--- config.mk ---
export PLATFORM = asap7
export DESIGN_NAME = note_sequencer
export DESIGN_NICKNAME = d
export VERILOG_FILES = /design/src/rtl/note_sequencer.sv
export SDC_FILE = /design/constraint.sdc
export NUM_CORES = 1
export LEC_CHECK = 0
export BUFFER_PORTS_ARGS = -buffer_cell BUFx2_ASAP7_75t_R
export CAP_MARGIN = 20
export CORE_MARGIN = 1
export CORE_UTILIZATION = 43
export CORNER = WC
export CTS_CLUSTER_SIZE = 30
export DETAILED_ROUTE_END_ITERATION = 8
export GPL_TIMING_DRIVEN = 0
export PLACE_DENSITY = 0.57
export SLEW_MARGIN = 25
export SYNTH_ARGS = -nofsm -noshare
export SYNTH_HDL_FRONTEND = slang
export SYNTH_SLANG_ARGS = --single-unit
--- constraint.sdc ---
# times in ps, capacitances in fF
create_clock -name clk -period 1200 [get_ports clk]
set_input_delay 240 -clock clk [delete_from_list [all_inputs] [get_ports clk]]
set_output_delay 240 -clock clk [all_outputs]
set_load 1 [all_outputs]
--- src/rtl/note_sequencer.sv ---
// note_sequencer: queued note scheduler feeding the sound generator.
// Note commands {note code, waveform, duration} are queued in a circular FIFO.
// Each note plays for its duration, counted in freq ticks. A silence command
// (sound=0, start=1) follows it, then GAP_TICKS silent ticks before the next note.
//
// Ports:
//   clk, rst  system clock, asynchronous active-high reset
//   freq      sampling tick (1-cycle pulse)
//   wr_valid  note write request; accepted when wr_valid & wr_ready
//   wr_ready  FIFO can accept (combinational: not full and no flush)
//   wr_note   {vol[1:0], octave[2:0], tone[2:0]}; octave 0 = silence
//   wr_gen    waveform select
//   wr_dur    note length in freq ticks; 0 plays as 1
//   flush     drop queue, silence output, return to idle
//   sound     note code to the generator (registered)
//   gen       waveform select to the generator (registered)
//   start     1-cycle command strobe; sound/gen valid in the same cycle
//   busy      sequencer not idle or FIFO not empty (registered)
//   count     FIFO occupancy (registered)
module note_sequencer #(
  parameter int unsigned DEPTH     = 8,
  parameter int unsigned DUR_W     = 12,
  parameter int unsigned GAP_TICKS = 16
) (
  input  logic                   clk,
  input  logic                   rst,
  input  logic                   freq,
  input  logic                   wr_valid,
  output logic                   wr_ready,
  input  logic [7:0]             wr_note,
  input  logic [2:0]             wr_gen,
  input  logic [DUR_W-1:0]       wr_dur,
  input  logic                   flush,
  output logic [7:0]             sound,
  output logic [2:0]             gen,
  output logic                   start,
  output logic                   busy,
  output logic [$clog2(DEPTH):0] count
);

  localparam int unsigned PtrW = $clog2(DEPTH);
  localparam int unsigned CntW = PtrW + 1;
  localparam int unsigned GapW = (GAP_TICKS > 1) ? $clog2(GAP_TICKS + 1) : 1;

  typedef enum logic [1:0] {StIdle, StPlay, StGap} state_e;

  state_e            state_q, state_d;
  logic [7:0]        note_mem [DEPTH];
  logic [2:0]        gen_mem  [DEPTH];
  logic [DUR_W-1:0]  dur_mem  [DEPTH];
  logic [PtrW-1:0]   wr_ptr_q, wr_ptr_d, rd_ptr_q, rd_ptr_d;
  logic [CntW-1:0]   count_q, count_d;
  logic [DUR_W-1:0]  dcnt_q, dcnt_d, head_dur;
  logic [GapW-1:0]   gcnt_q, gcnt_d;
  logic [7:0]        sound_q, sound_d;
  logic [2:0]        gen_q, gen_d;
  logic              start_q, start_d;
  logic              busy_q, busy_d;
  logic              wr_fire, pop, note_end;

  assign wr_ready = (count_q < CntW'(DEPTH)) & ~flush;
  assign wr_fire  = wr_valid & wr_ready;
  assign head_dur = (dur_mem[rd_ptr_q] == '0) ? DUR_W'(1) : dur_mem[rd_ptr_q];
  assign note_end = (state_q == StPlay) & freq & (dcnt_q == DUR_W'(1));

  // A pop waits one cycle after any strobe so start never fires in
  // back-to-back cycles (silence followed directly by the next note).
  assign pop = (state_q == StIdle) & (count_q != '0) & ~start_q & ~flush;

  // FIFO bookkeeping
  always_comb begin
    wr_ptr_d = wr_ptr_q;
    rd_ptr_d = rd_ptr_q;
    count_d  = count_q;
    if (flush) begin
      wr_ptr_d = '0;
      rd_ptr_d = '0;
      count_d  = '0;
    end else begin
      if (wr_fire) wr_ptr_d = wr_ptr_q + PtrW'(1);
      if (pop)     rd_ptr_d = rd_ptr_q + PtrW'(1);
      count_d = count_q + CntW'(wr_fire) - CntW'(pop);
    end
  end

  always_ff @(posedge clk) begin
    if (wr_fire) begin
      note_mem[wr_ptr_q] <= wr_note;
      gen_mem[wr_ptr_q]  <= wr_gen;
      dur_mem[wr_ptr_q]  <= wr_dur;
    end
  end

  // Next-state logic
  always_comb begin
    state_d = state_q;
    dcnt_d  = dcnt_q;
    gcnt_d  = gcnt_q;
    if (flush) begin
      state_d = StIdle;
      dcnt_d  = '0;
      gcnt_d  = '0;
    end else begin
      case (state_q)
        StIdle: begin
          if (pop) begin
            state_d = StPlay;
            dcnt_d  = head_dur;
          end
        end
        StPlay: begin
          if (freq) begin
            dcnt_d = dcnt_q - DUR_W'(1);
            if (note_end) begin
              if (GAP_TICKS == 0) begin
                state_d = StIdle;
              end else begin
                state_d = StGap;
                gcnt_d  = GapW'(GAP_TICKS);
              end
            end
          end
        end
        StGap: begin
          if (freq) begin
            gcnt_d = gcnt_q - GapW'(1);
            if (gcnt_q == GapW'(1)) state_d = StIdle;
          end
        end
        default: state_d = StIdle;
      endcase
    end
  end

  // Output next values; sound/gen hold between strobes
  always_comb begin
    sound_d = sound_q;
    gen_d   = gen_q;
    start_d = 1'b0;
    if (flush) begin
      if (state_q == StPlay) begin
        sound_d = '0;
        start_d = 1'b1;
      end
    end else if (pop) begin
      sound_d = note_mem[rd_ptr_q];
      gen_d   = gen_mem[rd_ptr_q];
      start_d = 1'b1;
    end else if (note_end) begin
      sound_d = '0;
      start_d = 1'b1;
    end
    busy_d = (state_d != StIdle) | (count_d != '0);
  end

  // State register
  always_ff @(posedge clk or posedge rst) begin
    if (rst) begin
      state_q  <= StIdle;
      wr_ptr_q <= '0;
      rd_ptr_q <= '0;
      count_q  <= '0;
      dcnt_q   <= '0;
      gcnt_q   <= '0;
      sound_q  <= '0;
      gen_q    <= '0;
      start_q  <= 1'b0;
      busy_q   <= 1'b0;
    end else begin
      state_q  <= state_d;
      wr_ptr_q <= wr_ptr_d;
      rd_ptr_q <= rd_ptr_d;
      count_q  <= count_d;
      dcnt_q   <= dcnt_d;
      gcnt_q   <= gcnt_d;
      sound_q  <= sound_d;
      gen_q    <= gen_d;
      start_q  <= start_d;
      busy_q   <= busy_d;
    end
  end

  assign sound = sound_q;
  assign gen   = gen_q;
  assign start = start_q;
  assign busy  = busy_q;
  assign count = count_q;

endmodule

======== Word-level counts from Yosys, hierarchy flattened ========
Memory sizes are Yosys's and may differ from the RTL's. A register that Yosys moved wholly into a read port is not among the register bits.
Cells that the tools add are included.
storage, ports and cells
  register bits ........................... 39
  memory bits (writable) .................. 184
  input port bits ......................... 28
  output and inout bits ................... 18
  word-level logic and storage cells ...... 84
  memories kept ........................... 3
operators by class
  add/subtract/negate cells ............... 6
  magnitude comparators ................... 1
  eq/ne operators ......................... 9
  muxes and demuxes ....................... 32
  bitwise gates (word level) .............. 10
  reductions and logical operators ........ 14
memory list
  name      words  width  rd ports  clocked after memory_dff  write ports  RTL line  source
  dur_mem   8      12     1         0                         1            50        logic [DUR_W-1:0] dur_mem [DEPTH];
  note_mem  8      8      1         0                         1            48        logic [7:0] note_mem [DEPTH];
  gen_mem   8      3      1         1                         1            49        logic [2:0] gen_mem [DEPTH];
operator list
  kind                                                                  count
  12-bit two-way mux                                                    4
  8-bit two-way mux                                                     4
  12-bit one-hot mux with 2 select lines                                1
  5-bit two-way mux                                                     4
  12-bit by 1-bit == test with 1-bit output, second input constant      1
  12-bit logical NOT                                                    1
  2-bit two-way mux                                                     6
  3-bit two-way mux                                                     4
  3-bit != test, second input constant                                  4
  12-bit by 1-bit subtractor with 12-bit output, second input constant  1
  5-bit one-hot mux with 2 select lines                                 1
  3-bit nonzero test                                                    3
  4-bit nonzero test                                                    2
  1-bit bitwise AND                                                     7
  3-bit by 1-bit adder with 3-bit output, second input constant         2
  1-bit two-way mux                                                     6
  2-bit one-hot mux with 3 select lines                                 1
  2-bit nonzero test                                                    3
  5-bit by 1-bit == test with 1-bit output, second input constant       1
  5-bit by 1-bit subtractor with 5-bit output, second input constant    1
  4-bit by 1-bit adder with 4-bit output                                1
  4-bit < comparator, second input constant                             1
  4-bit two-way mux                                                     1
  2-bit AND reduction                                                   2
  other kinds (9)                                                       10

======== Depth between registers and ports, before layout ========
Gate-level depths: netlist of the first run.
  word-level depth ........................ 9
  depth in mapped cells ................... 11
  depth with buffers taken out ............ 10

======== Worst setup path after synthesis of the first run ========
OpenSTA, ideal clock, no wires.
  path type ............................... in2reg
  start point ............................. input flush
  end point ............................... register busy_q (netlist: busy)
  setup time .............................. 14.4 ps
  arrival ................................. 667.8 ps
  data required time ...................... 1185.6 ps
  setup slack ............................. 517.8 ps
  stages on the path ...................... 11
  buffers on the path ..................... 1
  cell sequence ........................... INVx2 > AND3x1 > BUFx3 > OR3x1 > OA21x2 > NOR2x1 > FAx1 > XNOR2x2 > XNOR2x2 > AO21x1 > OR5x1
on the way
  cells in the longest elaborated chain, start to end .. 8
  elaborated cells on any way between the ends .. 13
  those cells by class .................... add/sub: 2; mux: 4; bitwise: 5; reduce/logical: 2
RTL lines
  element                                      RTL line  source
  start, declared                              33        input logic flush,
  1-bit inverter                               61, 68
  1-bit bitwise AND                            61        assign wr_ready = (count_q < CntW'(DEPTH)) & ~flush;
  1-bit bitwise AND                            62        assign wr_fire = wr_valid & wr_ready;
  4-bit by 1-bit adder with 4-bit output       82        count_d = count_q + CntW'(wr_fire) - CntW'(pop);
  4-bit by 1-bit subtractor with 4-bit output  82
  4-bit two-way mux                            75        if (flush) begin
  4-bit nonzero test                           153       busy_d = (state_d != StIdle) | (count_d != '0);
  1-bit OR (*)                                 153
  via busy_d                                   58        logic busy_q, busy_d;
  end signal, assigned                         179       busy_q <= busy_d;
  end, declared                                58
Mark *: on every way through the listed nets, which the timed path passes. The rest lies on a longest branch.
A chain may end at the register's enable or synchronous reset.

======== Final worst setup path of the first run ========
  start point ............................. input flush
  end point ............................... output wr_ready
on the way
  cells in the longest elaborated chain, start to end .. 2
RTL lines
  element            RTL line  source
  1-bit inverter     61
  1-bit bitwise AND  61
  end, declared      29        output logic wr_ready,
No other way between the ends.

==> impl_metrics.csv, run 1 <==
group,metric,value,unit
run_status,outcome,"finished, final reports clean",
global_routing,global_route_wire_length_before_repair,5.98,mm
global_routing,first_global_vias,9954,
setup_path,critPathLaunchType,"primary input",
job,drv_cap,0,
die,die_width,21.2,um
sta,fin_setup_tns,0,ps
route,wl_per_cell,2.74,um
synth,synthesis.instances,1223,
sta,final-max-slew-violation-count,0,
synth,sequential_to_total_area_share_from_yosys_stat,44.0,%
clock_network,insertion_delay,153,ps
sta,final-hold-violation-count,0,
sta,tightestPinTransition,125,ps
setup_path,critPathMaxFanout,10,
sta,finalCritPeriodShare,61.2,%
sta,max-slew-margin-rel,60.8,%
die,floorplan.initialDensity,43.7,%
clock_network,cts-resized-gates,0,
setup_path,cp_common_cell,"BUFx2_ASAP7_75t_R",
global_routing,gr-total-overflow,0,
setup_path,crit_path_top_delay_cell,"BUFx2_ASAP7_75t_R",
place,place.gp.congestion,0.578,
die,io_pins,46,
clock_network,postCtsSetupRepairBufs,0,
clock_network,worst_setup_hold_path_clk_slew,21,ps
die,overall_die_area,448,um2
setup_path,path_class,"in2out",
setup_path,critPathBufInv,5,
clock_network,ctsRootBufferMaster,"BUFx4_ASAP7_75t_R",
global_routing,grt_max_degree,22,
global_routing,globalRouteTotalUtil,10.8,%
route,m3_wl_post_dr,1.89,mm
place,dp.cells,1451,
cells_and_area,layoutNonFillerInstCount,1500,
setup_path,worstSetupStartpoint,"flush",
place,dp_hpwl,2.74,mm
cells_and_area,drive_above_1_share,25.5,%
setup_path,crit_chain,"BUFx2 > INVx2 > BUFx2 > BUFx2 > AND2x2 > BUFx2",
clock_network,numCtsBuffers,30,
die,core.rowCount,70,
synth,synth.lib_cells_used.distinct,37,
sta,setup_violations,0,
synth,synthesis.area_per_instance,0.129,um2
clock_network,cts.path.max_buffers,3,
route,drt-pass1-iter-count,4,
setup_path,setup.worst_path.end_class,"primary output",
setup_path,crit_required,960,ps
route,drt-vias-per-instance,7.63,
clock_network,htreeDepth,1,
synth,yosys_warnings,1,
synth,syn-cell-area,158,um2
setup_path,crit_arrival,494,ps
route,drt_iter0_markers,325,
cells_and_area,most_common_cell_after_layout_fill_and_taps_aside,"AO21x1_ASAP7_75t_R",
sta,final.min_clock_period,734,ps
setup_path,critical-path-top-delay-family,"buffers and inverters",
route,m2_length,1.77,mm
power_and_ir_drop,worst_vdd_drop,1.03,mV
route,totalWireLength,4.11,mm
route,detail_route.drc_violations,0,
place,numPortBuffers,45,
sta,achievable-frequency,1360,MHz
die,dieHeight,21.2,um
cells_and_area,fin_nets,1372,
route,detail-route-antenna-nets,0,
route,wl_m4,365,um
clock_network,hold_bufs_inserted_after_cts,0,
die,core,361,um2
clock_network,cts_num_sinks,226,
sta,rsz0062_at_grt,"false",
synth,synth.ff_latch_count,226,
cells_and_area,antenna_cell_count,0,
power_and_ir_drop,total_leakage_power,2050,nW
setup_path,crit-reg2reg-launch,"count[3]",
clock_network,tritoncts,"done",
sta,fin_worst_skew,11.7,ps
route,routed-via-count,11400,
worst_hold_path,holdCritPathClass,"in2async",
cells_and_area,layout_common_cells,"AO21x1_ASAP7_75t_R, NOR2x1_ASAP7_75t_R, DFFHQNx1_ASAP7_75t_R",
power_and_ir_drop,power_per_cell_area,3750,mW/mm2
setup_path,stage_delay_of_the_slowest_cell_on_the_critical_path,65,ps
cells_and_area,area.growth.synth_to_final,10.5,%
## metal layers
layer / track usage [%] / vias up / share of wire, %
M1: - / 4265 / -
M2: 27.5 / 6457 / 43
M3: 20.9 / 646 / 46
M4: 2.63 / 77 / 8.9
M5: 1.94 / 0 / 2.0
M6: 0 / 0 / 0
M7: 0 / - / 0
## cell type report
class / instances / area [um2]
tie cells: 42 / 1.84
fillers: 2018 / 187
clock buffers: 47 / 6.77
repair buffers: 47 / 3.78
plain buffers: 99 / 9.32
well taps: 140 / 4.08
multi-input cells: 783 / 74.0
inverters: 114 / 5.10
flip-flops and latches: 226 / 69.6
clock inverters: 2 / 0.146
## worst paths after layout
path / endpoint / slack (ps) / depth (start not counted)
setup reg to reg: busy / 616 / 10
setup / recovery: wr_ready / 466 / 6
hold / removal: sound[2] / 95 / 2
max in group asynchronous: state_q[1] / 1031 / 3
min in group clk: dur_mem[6][0] / 98 / 2
hold reg to reg: dur_mem[6][0] / 98 / 2
## per-stage QoR
stage               area (um2)  total power, mW  util (%)  worst slack, ps  hold slack (ps)
floorplan                  160            0.472         -              518             94.2
global placement           167            0.513      46.3              450             96.7
CTS                        175            0.656      48.3              464             90.6
detailed placement         168            0.514      46.4              448             96.9
global route               175            0.678      48.3              455             81.8
finish                     175            0.655      48.3              466             95.3
## report_power, final
part | internal [mW] | switching, mW | leakage [nW]
clock | 0.0808 | 0.0641 | 123
combinational | 0.135 | 0.111 | 1250
sequential | 0.232 | 0.0310 | 678
## kinds of logic (layout without fill, tap and decap cells)
logic type / count (synthesis) / in the layout / synth area share, %
adders and majority gates: 1 / 1 / 0.129
other: 1 / 42 / 0.0277
AOI/OAI and AO/OA: 341 / 341 / 21.5
and+or+nand+nor: 434 / 434 / 24.5
DFF: 226 / 226 / 44.0
buffers and inverters: 213 / 309 / 9.11
xor gates and xnor gates: 7 / 7 / 0.710
## state kept, by name, indices dropped and copies added, names as in the netlist
register	count
wr_ptr_q	3
gen	3
sound	8
busy	1
count	4
gen_mem	24
start	1
dur_mem	96
note_mem	64
state_q	2
rd_ptr_q	3
dcnt_q	12
gcnt_q	5
## cells in the mapped netlist
cell	instances	area, um2
XNOR2x2_ASAP7_75t_R	7	1.12
AO21x2_ASAP7_75t_R	10	1.02
AO32x1_ASAP7_75t_R	22	2.57
AO22x1_ASAP7_75t_R	2	0.262
OAI21x1_ASAP7_75t_R	11	1.28
OR3x1_ASAP7_75t_R	33	2.89
DFFASRHQNx1_ASAP7_75t_R	42	15.9
AO21x1_ASAP7_75t_R	202	17.7
NOR2x2_ASAP7_75t_R	3	0.437
AND3x1_ASAP7_75t_R	21	1.84
TIEHIx1_ASAP7_75t_R	1	0.0437
AND2x2_ASAP7_75t_R	22	1.92
OR4x1_ASAP7_75t_R	9	0.919
INVx2_ASAP7_75t_R	2	0.117
BUFx3_ASAP7_75t_R	32	2.80
BUFx6f_ASAP7_75t_R	12	1.75
NOR2x1_ASAP7_75t_R	189	16.5
BUFx12f_ASAP7_75t_R	4	1.05
OR2x2_ASAP7_75t_R	12	1.05
AND5x1_ASAP7_75t_R	2	0.233
AND4x1_ASAP7_75t_R	10	1.02
AND3x2_ASAP7_75t_R	1	0.102
INVx3_ASAP7_75t_R	2	0.146
OAI22x1_ASAP7_75t_R	1	0.146
OR3x2_ASAP7_75t_R	1	0.102
OA211x2_ASAP7_75t_R	64	7.46
DFFHQNx1_ASAP7_75t_R	184	53.7
OA21x2_ASAP7_75t_R	13	1.33
NAND2x1_ASAP7_75t_R	127	11.1
INVx1_ASAP7_75t_R	110	4.81
AO33x2_ASAP7_75t_R	12	1.75
OA22x2_ASAP7_75t_R	1	0.146
OR5x1_ASAP7_75t_R	3	0.350
AOI21x1_ASAP7_75t_R	3	0.350
BUFx2_ASAP7_75t_R	51	3.72
FAx1_ASAP7_75t_R	1	0.204
AND3x4_ASAP7_75t_R	1	0.204
No activity file was read; power rests on OpenSTA's default activity.
==> run 2: changes to the inputs <==
- clock period: 1200 -> 715 ps (I/O delays scaled with it)
==> run 2 against run 1 <==
Combinational power up 67%. Register-to-register slack got worse by 490 ps. Non-clock buffer count is 1 higher. Total power rose by 68%. Critical path depth up 4. Via count shrank 0.73%. Largest cell class unchanged. Die area unchanged.
==> impl_metrics.csv, run 2 (synthesis gave the netlist of run 1 again) <==
group,metric,value,unit
power_and_ir_drop,total_leakage_power,2050,nW
global_routing,global_route_wire_length_before_repair,5.98,mm
setup_path,crit-reg2reg-launch,"count[3]",
setup_path,crit_path_top_delay_cell,"DFFASRHQNx1_ASAP7_75t_R",
cells_and_area,utilization,48.4,%
setup_path,crit_required,855,ps
route,drt-pass1-iter-count,4,
setup_path,cp_common_cell,"XNOR2x2_ASAP7_75t_R",
sta,fin_setup_tns,0,ps
route,m3_wl_post_dr,1.89,mm
cells_and_area,layout_common_cells,"AO21x1_ASAP7_75t_R, NOR2x1_ASAP7_75t_R, DFFHQNx1_ASAP7_75t_R",
cells_and_area,register_area,69.6,um2
cells_and_area,number_of_flip_flops_under_the_largest_register_name,96,
power_and_ir_drop,power_per_cell_area,6280,mW/mm2
sta,final.setup.worst_slack,130,ps
cells_and_area,antenna_cell_count,0,
cells_and_area,fill_cell_total_of_the_finished_layout,2020,
place,pre_cts_ws,59.9,ps
clock_network,ctsRootBufferMaster,"BUFx4_ASAP7_75t_R",
clock_network,numCtsBuffers,30,
sta,final.min_clock_period,585,ps
setup_path,critPathMaxFanout,5,
die,die_width,21.2,um
clock_network,cts-resized-gates,0,
die,core.rowCount,70,
cells_and_area,fin_nets,1373,
setup_path,timing.reg2reg.setup_slack,130,ps
cells_and_area,layoutNonFillerInstCount,1501,
route,m2_length,1.75,mm
global_routing,gr-total-overflow,0,
setup_path,setup.worst_path.end_class,"register",
setup_path,regToRegEndpoint,"busy",
sta,setup_violations,0,
sta,finalCritPeriodShare,81.8,%
route,wl_m4,380,um
clock_network,cts_num_sinks,226,
run_status,outcome,"finished, final reports clean",
setup_path,critPathLaunchType,"register",
die,floorplan.initialDensity,43.7,%
global_routing,globalRouteTotalUtil,10.8,%
sta,rsz0062_at_grt,"false",
cells_and_area,biggestRegsByFlops,"dur_mem x96, note_mem x64, gen_mem x24",
route,routed-via-count,11400,
route,detail-route-antenna-nets,0,
sta,achievable-frequency,1710,MHz
die,core,361,um2
place,numPortBuffers,45,
sta,max-slew-margin-rel,61.1,%
sta,tightestPinTransition,124,ps
setup_path,stage_delay_of_the_slowest_cell_on_the_critical_path,123,ps
sta,final-max-slew-violation-count,0,
setup_path,crit_arrival,725,ps
cells_and_area,drive_above_1_share,25.6,%
route,detail_route.drc_violations,0,
cells_and_area,area.growth.synth_to_final,10.5,%
global_routing,first_global_vias,9960,
clock_network,cts.path.max_buffers,3,
route,drt-vias-per-instance,7.57,
cells_and_area,most_common_cell_after_layout_fill_and_taps_aside,"AO21x1_ASAP7_75t_R",
clock_network,worst_setup_hold_path_clk_slew,23,ps
die,dieHeight,21.2,um
place,place.gp.congestion,0.578,
cells_and_area,registers.top_by_ff_count,"dur_mem",
cells_and_area,multi_input_comb_area,74.0,um2
route,totalWireLength,4.10,mm
global_routing,grt_max_degree,22,
sta,fin_worst_skew,12.3,ps
setup_path,path_class,"reg2reg",
route,wl_per_cell,2.73,um
setup_path,reg2regPathDepth,10,
power_and_ir_drop,worst_vdd_drop,1.74,mV
setup_path,crit_chain,"NAND2x1 > OAI21x1 > OR3x1 > OA21x2 > NOR2x1 > FAx1 > XNOR2x2 > XNOR2x2 > AO21x1 > OR5x1",
die,overall_die_area,448,um2
die,io_pins,46,
setup_path,critPathBufInv,0,
clock_network,htreeDepth,1,
place,dp.cells,1451,
clock_network,insertion_delay,154,ps
setup_path,critical-path-top-delay-family,"simple AND/OR/NAND/NOR gates",
clock_network,tritoncts,"done",
sta,final-hold-violation-count,0,
worst_hold_path,holdCritPathClass,"in2async",
job,drv_cap,0,
place,dp_hpwl,2.74,mm
route,drt_iter0_markers,331,
[run 2: cell count changes in the layout (fill, tap and decap cells not counted), sizes merged]
cell	before	now
BUF	193	194
[run 2: how the worst max path moves through the flow]
stage / slack (ps) / startpoint / to / cells past startpoint
final: 130 / count[3] / busy / 10
after global routing: 116 / count[3] / busy / 10
after CTS: 132 / count[3] / busy / 10
after global placement: 62 / flush / busy / 12
after detailed placement: 60 / flush / busy / 12
after floorplan: 130 / flush / busy / 11
[run 2: timing repair]
action / in CTS / in global routing
hold endpoints to repair: 3 / 0
setup buffers: 0 / 0
hold buffers: 1 / 0
endpoints found under the setup margin: 0 / 0
[run 2: metrics by stage]
step | instance area (um2) | power (mW) | hold WS, ps
4_1_cts | 175 | 1.10 | 19.9
5_1_grt | 175 | 1.14 | 11.6
3_3_place_gp | 167 | 0.860 | 96.7
6_report | 175 | 1.10 | 24.6
3_5_place_dp | 168 | 0.862 | 96.9
2_1_floorplan | 160 | 0.791 | 94.2
[run 2: layout make-up]
type,count,share of cell area (%)
flip-flops and latches,226,39.8
inverters,114,2.92
repair buffers,48,2.20
clock buffers,47,3.87
multi-input cells,783,42.4
clock inverters,2,0.0835
plain buffers,99,5.33
tie cells,42,1.05
well taps,140,2.34
[run 2: where the power goes]
group	leakage (nW)	internal, mW	switching, mW
Combinational	1250	0.226	0.186
Sequential	678	0.389	0.0521
Clock	123	0.136	0.107
Total	2050	0.750	0.345
[run 2: worst reg2reg max path, stage by stage (launching register included)]
cell and delay (ps):
DFFASRHQNx1_ASAP7_75t_R 123, NAND2x1_ASAP7_75t_R 54, OAI21x1_ASAP7_75t_R 30, OR3x1_ASAP7_75t_R 62, OA21x2_ASAP7_75t_R 36, NOR2x1_ASAP7_75t_R 20
FAx1_ASAP7_75t_R 33, XNOR2x2_ASAP7_75t_R 53, XNOR2x2_ASAP7_75t_R 55, AO21x1_ASAP7_75t_R 32, OR5x1_ASAP7_75t_R 74
[run 2: routing by layer]
metal,track usage (%),vias to the layer above
M7,0,-
M6,0,0
M5,1.94,2
M4,2.63,79
M3,20.9,613
M2,27.5,6401
M1,-,4267
==> run 3: changes to the inputs <==
- clock period: 715 -> 556 ps (I/O delays scaled with it)
==> run 3 against run 2 <==
Clock skew grew 0.098 ps. Non-clock buffer count grew 27. Register-to-register slack lost 120 ps. Combinational power grew 31%. Cell count grew 1.8%. Fmax grew 7.6%. Critical path type unchanged.
==> impl_metrics.csv, run 3 (synthesis gave the netlist of run 1 again) <==
group,metric,value,unit
sta,final-max-slew-violation-count,0,
cells_and_area,antenna_cell_count,0,
place,dpl_cell_area,168,um2
place,place.gp.congestion,0.578,
sta,rsz0062_at_grt,"false",
clock_network,tritoncts,"done",
cells_and_area,area.growth.synth_to_final,11.8,%
cells_and_area,most_common_cell_after_layout_fill_and_taps_aside,"AO21x1_ASAP7_75t_R",
power_and_ir_drop,power_per_cell_area,8030,mW/mm2
setup_path,crit_chain,"BUFx6f > AND3x4 > OAI21x1 > OR3x1 > OA21x2 > NOR2x1 > FAx1 > XNOR2x2 > XNOR2x2 > AO21x1 > OR5x1",
route,m2_length,1.77,mm
cells_and_area,drive_above_1_share,27.1,%
route,wl_per_cell,2.70,um
setup_path,crit_arrival,684,ps
sta,tightestPinTransition,124,ps
cells_and_area,layoutNonFillerInstCount,1528,
global_routing,globalRouteTotalUtil,10.9,%
cells_and_area,biggestRegsByFlops,"dur_mem x96, note_mem x64, gen_mem x24",
die,dieHeight,21.2,um
global_routing,gr-total-overflow,0,
die,core,361,um2
route,wl_m4,371,um
cells_and_area,fill_cell_total_of_the_finished_layout,2025,
die,floorplan.initialDensity,43.7,%
route,m3_wl_post_dr,1.91,mm
clock_network,htreeDepth,1,
setup_path,critical-path-top-delay-family,"simple AND/OR/NAND/NOR gates",
clock_network,worst_setup_hold_path_clk_slew,23,ps
run_status,outcome,"finished, final reports clean",
cells_and_area,final_design_area_no_fill,177,um2
die,io_pins,46,
setup_path,stage_delay_of_the_slowest_cell_on_the_critical_path,87,ps
clock_network,cts_num_sinks,226,
setup_path,cp_common_cell,"XNOR2x2_ASAP7_75t_R",
route,totalWireLength,4.13,mm
clock_network,ctsRootBufferMaster,"BUFx4_ASAP7_75t_R",
power_and_ir_drop,total_leakage_power,2080,nW
sta,finalCritPeriodShare,97.8,%
global_routing,global_route_wire_length_before_repair,5.99,mm
setup_path,crit_required,696,ps
setup_path,crit_path_top_delay_cell,"DFFASRHQNx1_ASAP7_75t_R",
clock_network,cts.path.max_buffers,3,
place,numPortBuffers,45,
sta,fin_worst_skew,12.4,ps
route,detail_route.drc_violations,0,
route,drt-vias-per-instance,7.60,
cells_and_area,layout_common_cells,"AO21x1_ASAP7_75t_R, NOR2x1_ASAP7_75t_R, DFFHQNx1_ASAP7_75t_R",
cells_and_area,registers.top_by_ff_count,"dur_mem",
sta,max-slew-margin-rel,61.2,%
setup_path,critPathBufInv,1,
place,dp_hpwl,2.74,mm
die,overall_die_area,448,um2
worst_hold_path,holdCritPathClass,"in2reg",
cells_and_area,fin_nets,1400,
route,highest_layer,"M5",
sta,setup_violations,0,
place,dp.cells,1451,
die,core.rowCount,70,
sta,achievable-frequency,1840,MHz
route,drt-pass1-iter-count,4,
setup_path,path_class,"reg2reg",
sta,final.min_clock_period,544,ps
global_routing,first_global_vias,10000,
clock_network,numCtsBuffers,30,
setup_path,setup.worst_path.end_class,"register",
setup_path,critPathMaxFanout,8,
route,detail-route-antenna-nets,0,
power_and_ir_drop,worst_vdd_drop,2.24,mV
cells_and_area,number_of_flip_flops_under_the_largest_register_name,96,
route,routed-via-count,11600,
setup_path,critPathLaunchType,"register",
route,drt_iter0_markers,302,
job,drv_cap,0,
die,die_width,21.2,um
sta,final-hold-violation-count,0,
global_routing,grt_max_degree,22,
clock_network,insertion_delay,154,ps
power_and_ir_drop,overall_power_of_the_completed_layout,1.42,mW
run 3: repair_timing:
| item | CTS | global route |
|---|---|---|
| hold buffers | 2 | 16 |
| resized for setup | 1 | 0 |
| setup endpoints to repair | 1 | 1 |
| setup buffers | 6 | 6 |
| pin swaps | 7 | 3 |
| endpoints found under the hold margin | 24 | 84 |
run 3: path summary, 6_finish.rpt:
| path | start | to | slack [ps] | depth (start not counted) |
|---|---|---|---|---|
| max reg2reg | state_q[1] | busy | 12 | 11 |
| min in group asynchronous | rst | sound[2] | 19 | 4 |
| max in group asynchronous | rst | state_q[1] | 462 | 5 |
| min reg2reg | dur_mem[6][0] | dur_mem[6][0] | 97 | 2 |
| max | state_q[1] | busy | 12 | 11 |
| min | wr_dur[6] | dur_mem[4][6] | 10 | 2 |
run 3: worst reg2reg max path: cells and delay by family (launching register included):
kind,cells,stage delay [ps]
AND/OR/NAND/NOR,4,187
XOR/XNOR,2,106
flip-flops,1,87
buffers and inverters,1,36
AO/OA/AOI/OAI,3,83
adder cells (fa/ha/maj),1,34
run 3: cell type report:
class	count	area [um2]	share of cell area (%)
clock buffers	47	6.77	3.83
flip-flops and latches	226	69.6	39.4
inverters	114	5.10	2.89
tie cells	42	1.84	1.04
clock inverters	2	0.146	0.0826
multi-input cells	783	74.0	41.9
well taps	140	4.08	2.31
repair buffers	77	5.98	3.38
plain buffers	97	9.08	5.14
run 3: report_power, final:
part	internal (mW)	total (mW)	leakage, nW	switching [mW]
clock	0.174	0.313	123	0.138
combinational	0.295	0.540	1280	0.244
sequential	0.500	0.565	678	0.0648
run 3: layer usage:
metal	up-vias	track usage [%]
M1	4321	-
M2	6565	27.6
M3	653	20.9
M4	80	2.62
M5	0	1.97
M6	0	0
M7	-	0
run 3: through the flow:
step	utilization (%)	hold WS, ps	setup TNS [ps]	setup WS, ps
after global routing	48.9	0.525	0	2.48
after global placement	46.3	96.7	-74.7	-65.1
after CTS	48.4	2.36	0	0.453
after floorplan	-	94.2	0	2.60
final	48.9	9.53	0	12.2
after detailed placement	46.4	96.9	-79.4	-67.3
